$ cat config.mk
export PLATFORM = ihp-sg13g2
export DESIGN_NAME = vbus_arbiter_flat
export DESIGN_NICKNAME = d
export VERILOG_FILES = /design/src/rtl/vbus_arb_pkg.sv /design/src/rtl/vbus_arbiter_if.sv /design/src/rtl/vbus_arb_timer.sv /design/src/rtl/vbus_arbiter.sv /design/src/flat_wrapper.sv
export SDC_FILE = /design/constraint.sdc
export NUM_CORES = 1
export LEC_CHECK = 0
export ABC_AREA = 1
export BUFFER_PORTS_ARGS = -buffer_cell sg13g2_buf_4
export CORE_AREA = 18 18 91 94
export CTS_CLUSTER_DIAMETER = 120
export CTS_CLUSTER_SIZE = 5
export DETAILED_ROUTE_END_ITERATION = 10
export DIE_AREA = 0 0 109 112
export PLACE_DENSITY_LB_ADDON = 0.15
export SLEW_MARGIN = 20
export SYNTH_ARGS = -nofsm -noshare
export SYNTH_HDL_FRONTEND = slang
export SYNTH_SLANG_ARGS = --single-unit
$ cat constraint.sdc
create_clock -name MCLK -period 2.41 [get_ports MCLK]
set_input_delay 0.723 -clock MCLK [delete_from_list [all_inputs] [get_ports MCLK]]
set_output_delay 0.723 -clock MCLK [all_outputs]
set_load 0.005 [all_outputs]
$ cat src/rtl/vbus_arb_pkg.sv
// vbus_arb_pkg: shared types and constants for the 68k external-bus arbiter.
//   - arb_state_e : arbiter FSM state encoding
//   - owner_t     : bus owner code (CPU / DMA / Z80)
//   - TMR_W       : width of the shared grant-timeout / release-hold timer
//   - pick_winner : round-robin choice between the two alternate masters
package vbus_arb_pkg;

   localparam int TMR_W = 10;

   typedef enum logic [2:0] {
      ST_IDLE    = 3'd0,
      ST_REQ     = 3'd1,
      ST_ACQ     = 3'd2,
      ST_OWN     = 3'd3,
      ST_REL     = 3'd4,
      ST_BACKOFF = 3'd5
   } arb_state_e;

   typedef logic [1:0] owner_t;

   localparam owner_t OWN_CPU = 2'd0;
   localparam owner_t OWN_DMA = 2'd1;
   localparam owner_t OWN_Z80 = 2'd2;

   // On a tie the master that did not own the bus last time wins.
   function automatic owner_t pick_winner(input logic dma, input logic z80,
                                          input owner_t last);
      if (dma && z80) return (last == OWN_DMA) ? OWN_Z80 : OWN_DMA;
      if (dma)        return OWN_DMA;
      if (z80)        return OWN_Z80;
      return OWN_CPU;
   endfunction

endpackage

$ cat src/rtl/vbus_arbiter_if.sv
// vbus_arbiter_if: request/grant and 68k bus-handshake signals of the arbiter.
//   slave  modport : arbiter side (takes requests and 68k lines, drives grants/pulls)
//   master modport : requester / environment side
interface vbus_arbiter_if;
   import vbus_arb_pkg::*;

   logic   dma_req;
   logic   dma_gnt;
   logic   z80_req;
   logic   z80_gnt;
   logic   z80_wait;
   logic   BG;
   logic   AS_i;
   logic   BGACK_i;
   logic   BR_pull;
   logic   BGACK_pull;
   owner_t owner;
   logic   timeout;

   modport slave (
      input  dma_req, z80_req, BG, AS_i, BGACK_i,
      output dma_gnt, z80_gnt, z80_wait, BR_pull, BGACK_pull, owner, timeout
   );

   modport master (
      output dma_req, z80_req, BG, AS_i, BGACK_i,
      input  dma_gnt, z80_gnt, z80_wait, BR_pull, BGACK_pull, owner, timeout
   );
endinterface

$ cat src/rtl/vbus_arb_timer.sv
// vbus_arb_timer: shared up/down counter used for both the bus-grant timeout
// (counts up) and the post-release BGACK hold (counts down).
//   clk_i, rst_i  : clock, synchronous active-high reset
//   tick_i        : clock enable; the counter only moves on ticks
//   load_i        : load load_val_i (has priority over counting)
//   up_i / dn_i   : count up / down by one
//   term_val_i    : terminal value to compare against
//   term_o        : count equals term_val_i
module vbus_arb_timer
   import vbus_arb_pkg::*;
(
   input  logic             clk_i,
   input  logic             rst_i,
   input  logic             tick_i,
   input  logic             load_i,
   input  logic [TMR_W-1:0] load_val_i,
   input  logic             up_i,
   input  logic             dn_i,
   input  logic [TMR_W-1:0] term_val_i,
   output logic             term_o
);

   logic [TMR_W-1:0] cnt_q;

   always_ff @(posedge clk_i) begin
      if (rst_i) begin
         cnt_q <= '0;
      end else if (tick_i) begin
         if (load_i)    cnt_q <= load_val_i;
         else if (up_i) cnt_q <= cnt_q + 1'b1;
         else if (dn_i) cnt_q <= cnt_q - 1'b1;
      end
   end

   assign term_o = (cnt_q == term_val_i);

endmodule

$ cat src/rtl/vbus_arbiter.sv
// vbus_arbiter: acquires the 68k external bus (BR -> BG -> BGACK) and hands it
// to one of two alternate masters (VDP DMA, Z80 bank window), round-robin on ties.
//   MCLK    : system clock
//   RESET   : synchronous, active-high reset
//   MCLK_e  : clock enable; state only changes on enabled edges ("ticks")
//   bus     : requests, grants, z80_wait, BG/AS/BGACK sense, BR/BGACK pulls,
//             owner code and one-tick timeout pulse
//
// state   | meaning
// IDLE    | bus belongs to the 68k, nothing pending
// REQ     | BR driven, waiting for BG with bus idle (AS and BGACK high)
// ACQ     | BGACK held, choosing the next owner
// OWN     | one master holds its grant
// REL     | BGACK still held for a short hold time after the last owner
// BACKOFF | one tick with BR released after a grant timeout
module vbus_arbiter
   import vbus_arb_pkg::*;
#(
   parameter int BG_TIMEOUT = 255,
   parameter int REL_HOLD   = 2
) (
   input  logic          MCLK,
   input  logic          RESET,
   input  logic          MCLK_e,
   vbus_arbiter_if.slave bus
);

   localparam logic [TMR_W-1:0] TO_TERM  = TMR_W'(BG_TIMEOUT - 1);
   localparam logic [TMR_W-1:0] REL_LOAD = TMR_W'(REL_HOLD);

   arb_state_e       state_q, state_d;
   owner_t           own_q, own_d;
   owner_t           last_q, last_d;
   owner_t           win;
   logic             timeout_d;
   logic             br_q, bgack_q, dma_gnt_q, z80_gnt_q, timeout_q;
   logic             any_req, grant_ok, own_req, other_req;
   logic             tmr_load, tmr_up, tmr_dn, tmr_term;
   logic [TMR_W-1:0] tmr_load_val, tmr_term_val;

   assign any_req   = bus.dma_req | bus.z80_req;
   assign grant_ok  = ~bus.BG & bus.AS_i & bus.BGACK_i;
   assign own_req   = (own_q == OWN_DMA) ? bus.dma_req : bus.z80_req;
   assign other_req = (own_q == OWN_DMA) ? bus.z80_req : bus.dma_req;
   assign win       = pick_winner(bus.dma_req, bus.z80_req, last_q);

   // The single timer serves REQ (count up to the timeout) and REL (count down to 0).
   assign tmr_term_val = (state_q == ST_REQ) ? TO_TERM : '0;

   vbus_arb_timer u_tmr (
      .clk_i      (MCLK),
      .rst_i      (RESET),
      .tick_i     (MCLK_e),
      .load_i     (tmr_load),
      .load_val_i (tmr_load_val),
      .up_i       (tmr_up),
      .dn_i       (tmr_dn),
      .term_val_i (tmr_term_val),
      .term_o     (tmr_term)
   );

   always_comb begin
      state_d      = state_q;
      own_d        = own_q;
      last_d       = last_q;
      timeout_d    = 1'b0;
      tmr_load     = 1'b0;
      tmr_load_val = '0;
      tmr_up       = 1'b0;
      tmr_dn       = 1'b0;
      case (state_q)
         ST_IDLE: begin
            if (any_req) begin
               state_d  = ST_REQ;
               tmr_load = 1'b1;
            end
         end
         ST_REQ: begin
            // Grant wins over a dropped request and over the timeout.
            if (grant_ok) begin
               state_d = ST_ACQ;
            end else if (!any_req) begin
               state_d = ST_IDLE;
            end else if (tmr_term) begin
               state_d   = ST_BACKOFF;
               timeout_d = 1'b1;
            end else begin
               tmr_up = 1'b1;
            end
         end
         ST_BACKOFF: state_d = ST_IDLE;
         ST_ACQ: begin
            if (win != OWN_CPU) begin
               state_d = ST_OWN;
               own_d   = win;
               last_d  = win;
            end else begin
               state_d      = ST_REL;
               tmr_load     = 1'b1;
               tmr_load_val = REL_LOAD;
            end
         end
         ST_OWN: begin
            if (!own_req) begin
               own_d = OWN_CPU;
               if (other_req) begin
                  state_d = ST_ACQ;
               end else begin
                  state_d      = ST_REL;
                  tmr_load     = 1'b1;
                  tmr_load_val = REL_LOAD;
               end
            end
         end
         ST_REL: begin
            if (any_req)       state_d = ST_ACQ;
            else if (tmr_term) state_d = ST_IDLE;
            else               tmr_dn  = 1'b1;
         end
         default: state_d = ST_IDLE;
      endcase
   end

   // Outputs are registered as a decode of the next state so they line up
   // with the state they describe.
   always_ff @(posedge MCLK) begin
      if (RESET) begin
         state_q   <= ST_IDLE;
         own_q     <= OWN_CPU;
         last_q    <= OWN_Z80;
         br_q      <= 1'b0;
         bgack_q   <= 1'b0;
         dma_gnt_q <= 1'b0;
         z80_gnt_q <= 1'b0;
         timeout_q <= 1'b0;
      end else if (MCLK_e) begin
         state_q   <= state_d;
         own_q     <= own_d;
         last_q    <= last_d;
         br_q      <= (state_d == ST_REQ);
         bgack_q   <= (state_d == ST_ACQ) || (state_d == ST_OWN) || (state_d == ST_REL);
         dma_gnt_q <= (own_d == OWN_DMA);
         z80_gnt_q <= (own_d == OWN_Z80);
         timeout_q <= timeout_d;
      end
   end

   assign bus.dma_gnt    = dma_gnt_q;
   assign bus.z80_gnt    = z80_gnt_q;
   assign bus.z80_wait   = bus.z80_req & ~z80_gnt_q;
   assign bus.BR_pull    = br_q;
   assign bus.BGACK_pull = bgack_q;
   assign bus.owner      = own_q;
   assign bus.timeout    = timeout_q;

endmodule

$ cat src/flat_wrapper.sv
// flat-port wrapper written by rule: the top's interface ports become plain ports
module vbus_arbiter_flat import vbus_arb_pkg::*;
#(
   parameter int BG_TIMEOUT = 255,
   parameter int REL_HOLD   = 2
)
  (MCLK, RESET, MCLK_e, bus_dma_req, bus_z80_req, bus_BG, bus_AS_i, bus_BGACK_i, bus_dma_gnt, bus_z80_gnt, bus_z80_wait, bus_BR_pull, bus_BGACK_pull, bus_owner, bus_timeout);
  vbus_arbiter_if bus_i ();
  input  logic MCLK;
  input  logic RESET;
  input  logic MCLK_e;
  input wire logic [$bits(bus_i.dma_req)-1:0] bus_dma_req;
  input wire logic [$bits(bus_i.z80_req)-1:0] bus_z80_req;
  input wire logic [$bits(bus_i.BG)-1:0] bus_BG;
  input wire logic [$bits(bus_i.AS_i)-1:0] bus_AS_i;
  input wire logic [$bits(bus_i.BGACK_i)-1:0] bus_BGACK_i;
  output wire logic [$bits(bus_i.dma_gnt)-1:0] bus_dma_gnt;
  output wire logic [$bits(bus_i.z80_gnt)-1:0] bus_z80_gnt;
  output wire logic [$bits(bus_i.z80_wait)-1:0] bus_z80_wait;
  output wire logic [$bits(bus_i.BR_pull)-1:0] bus_BR_pull;
  output wire logic [$bits(bus_i.BGACK_pull)-1:0] bus_BGACK_pull;
  output wire logic [$bits(bus_i.owner)-1:0] bus_owner;
  output wire logic [$bits(bus_i.timeout)-1:0] bus_timeout;
  assign bus_i.dma_req = bus_dma_req;
  assign bus_i.z80_req = bus_z80_req;
  assign bus_i.BG = bus_BG;
  assign bus_i.AS_i = bus_AS_i;
  assign bus_i.BGACK_i = bus_BGACK_i;
  assign bus_dma_gnt = bus_i.dma_gnt;
  assign bus_z80_gnt = bus_i.z80_gnt;
  assign bus_z80_wait = bus_i.z80_wait;
  assign bus_BR_pull = bus_i.BR_pull;
  assign bus_BGACK_pull = bus_i.BGACK_pull;
  assign bus_owner = bus_i.owner;
  assign bus_timeout = bus_i.timeout;
  vbus_arbiter #(.BG_TIMEOUT(BG_TIMEOUT), .REL_HOLD(REL_HOLD)) u_core (.MCLK(MCLK), .RESET(RESET), .MCLK_e(MCLK_e), .bus(bus_i));
endmodule
==> impl_metrics.toml <==
[outcome]
status = "complete, no violations"

[critical_path]
end_kind = "register"
cp.arrival_ns = 2.08
cpPeakStageDelay_ns = 0.15
cpMaxStageDelayCell = "nand4_1"
required_ns = 2.48
cp-start-kind = "input pin"
worst-setup-path-type = "in2reg"
critPathMaxFanout = 5
crit_chain = "buf_4 -> nor2_1 -> inv_1 -> nand3_1 -> buf_1 -> a21oi_2 -> nor2_1 -> a21oi_2 -> nor2_2 -> nand4_1 -> nand3_1 -> nand2_1 -> nand2_1 -> nand3_1 -> a21oi_1"
crit_path_frequent_cell = "nand3_1"

[global_routing]
grt_pass1_vias = 1392
grt.total_usage_pct = 5.71
grt_pass1_wl_mm = 7.78
grt_max_degree = 9
antenna_found_initial = 0
overflow = 0

[cts]
cts_tree = "built"
numCtsBuffers = 5
cts_resized = 0
clock_latency_ns = 0.20
htreeDepth = 2
clockBufferDepth = 2
cts-root-buf = "buf_4"
cts.sinks = 22
clk_pin_slew_ns = 0.05
hold_buffers = 0
postCtsSetupBuffers = 0

[placement]
dp_slack_ns = 0.225
dp_hpwl_mm = 3.70
place_inst = 259
globalplace.congestion = 0.464
port_buffers = 15

[sta]
hold_violations = 0
slew_violations = 0
finClkSkew_ns = 0.00827
min_period_ns = 2.01
rsz0062_at_grt = "false"
report.final.setup_viol = 0
maxSlewHeadroom_pct = 91.9
tns_ns = 0
drv_fanout = 0
fmax_ghz = 0.498
worst_slew_pin_slew_ns = 0.203
timing.final.crit_share_pct = 83.3
setup_slack_ns = 0.402

[logic_synthesis]
yosysTopAreaCell = "dfrbpq_1"
netlist_instances = 218
synth_cell_types = 27
synth.avg_cell_area_um2 = 12.7
synth_ff_type = "dfrbpq_1"
ys_seq_area_share_pct = 38.8
ys_seq_elements = 22
synth.cell_area_um2 = 2780
yosys-top-cells-area = "dfrbpq_1 39%, nand2_1 13%, nor2_1 7.1%, a21oi_1 6.5%, o21ai_1 4.6%"
yosysWarnings = 1
synth_top_area_share_pct = 38.8

[detailed_routing]
dr.pass1.iters = 4
drtIter0Drc = 77
totalWireLength_mm = 4.65
wl_per_cell_um = 17.5
ant_nets = 0
drc = 0
vias_per_cell = 5.53
routed-via-count = 1470

[power]
powerDensity_nw_per_um2 = 302
power_leakage_nw = 134
p_total_mw = 0.981
vdd_drop_max_mv = 1.81

[cells_and_area]
final_cells = 266
area_growth_pct = 17.0
drive_gt1_share_pct = 12.0
n_antenna_cell = 0
fin_util_pct = 62.5
fin_nets = 274

[die]
dieWidth_um = 109
dieArea_um2 = 12200
ioPinCount = 16
die_y_um = 112
coreArea_um2 = 5210
row_count = 19
initial_core_util_pct = 53.4
taps = 0

[job]
cap_violations = 0

[hold_path]
min-delay-path-class = "reg2reg"
[registers in the layout, indices dropped and copies added, names as in the netlist]
signal / flops
u_core.last_q: 2
u_core.state_q: 3
u_core.bus.BGACK_pull: 1
u_core.bus.BR_pull: 1
u_core.bus.owner: 2
u_core.bus.timeout: 1
u_core.u_tmr.cnt_q: 10
u_core.bus.z80_gnt: 1
u_core.bus.dma_gnt: 1
[report_power, final]
group	switching [mW]	total [mW]	internal [mW]
logic	0.153	0.267	0.114
clock network	0.0834	0.162	0.0790
registers	0.0198	0.551	0.532
total	0.256	0.981	0.725
[layout by cell type, fill, tap and decap left out, types with 4 or more instances in the layout]
master,synthesis,layout
nand2_1,49,49
nor2_1,27,27
inv_1,21,23
dfrbpq_1,22,22
tiehi,1,22
a21oi_1,20,20
buf_4,0,20
o21ai_1,14,14
nand3_1,13,13
buf_1,3,9
nand2b_1,8,8
nand3b_1,6,6
xnor2_1,5,5
xor2_1,4,4
[layer usage]
layer	vias to the layer above	track usage [%]	wire length [um]
Metal5	-	0	7
Metal4	2	0	84
Metal3	33	8.75	2030
Metal2	633	15.0	2530
Metal1	802	-	-
[cell type report]
cell class / count / area [um2]
Clock buffer: 5 / 72.6
Clock inverter: 2 / 10.9
Fill cell: 298 / 1950
Inverter: 23 / 132
Multi-Input combinational cell: 168 / 1520
Sequential cell: 22 / 1080
Tie cell: 22 / 160
Timing Repair Buffer: 24 / 283
[final timing paths]
| path | startpoint | end | slack (ns) | cells after the start |
|---|---|---|---|---|
| setup / recovery | bus_z80_req | u_core.u_tmr.cnt_q[7] | 0.40 | 15 |
| hold / removal | u_core.last_q[0] | u_core.last_q[0] | 0.31 | 2 |
| setup reg to reg | u_core.state_q[0] | u_core.u_tmr.cnt_q[7] | 0.65 | 14 |
| hold reg to reg | u_core.last_q[0] | u_core.last_q[0] | 0.31 | 2 |
[cell families after synthesis]
family | Yosys count | synth area share (%)
compound gates | 41 | 14.3
xor+xnor | 9 | 4.70
buf+inv | 27 | 6.40
simple gates | 118 | 35.5
other cells | 1 | 0.261
flops | 22 | 38.8
[through the flow]
| stage | cell area [um2] | hold slack (ns) |
|---|---|---|
| 2_1_floorplan | 2930 | 0.272 |
| 3_3_place_gp | 3170 | 0.297 |
| 3_5_place_dp | 3170 | 0.299 |
| 4_1_cts | 3250 | 0.311 |
| 5_1_grt | 3250 | 0.327 |
| 6_report | 3250 | 0.311 |
[worst max-delay path: cells and delay by family]
kind	cells	cell delay (ns)
AOI/OAI and AO/OA	3	0.21
buffers and inverters	3	0.29
and+or+nand+nor	9	0.86
[Yosys cell counts, types with 2 or more instances]
cell type,n
nand2b_1,8
xnor2_1,5
nor3_2,2
dfrbpq_1,22
a21oi_1,20
nand3_1,13
nor2_1,27
nand4_1,3
o21ai_1,14
nor3_1,2
a21oi_2,2
inv_1,21
buf_1,3
xor2_1,4
nand3b_1,6
a22oi_1,3
nor2_2,2
nand2_2,3
nor2b_1,2
nand2_1,49
(Power assumes the default switching activity.)
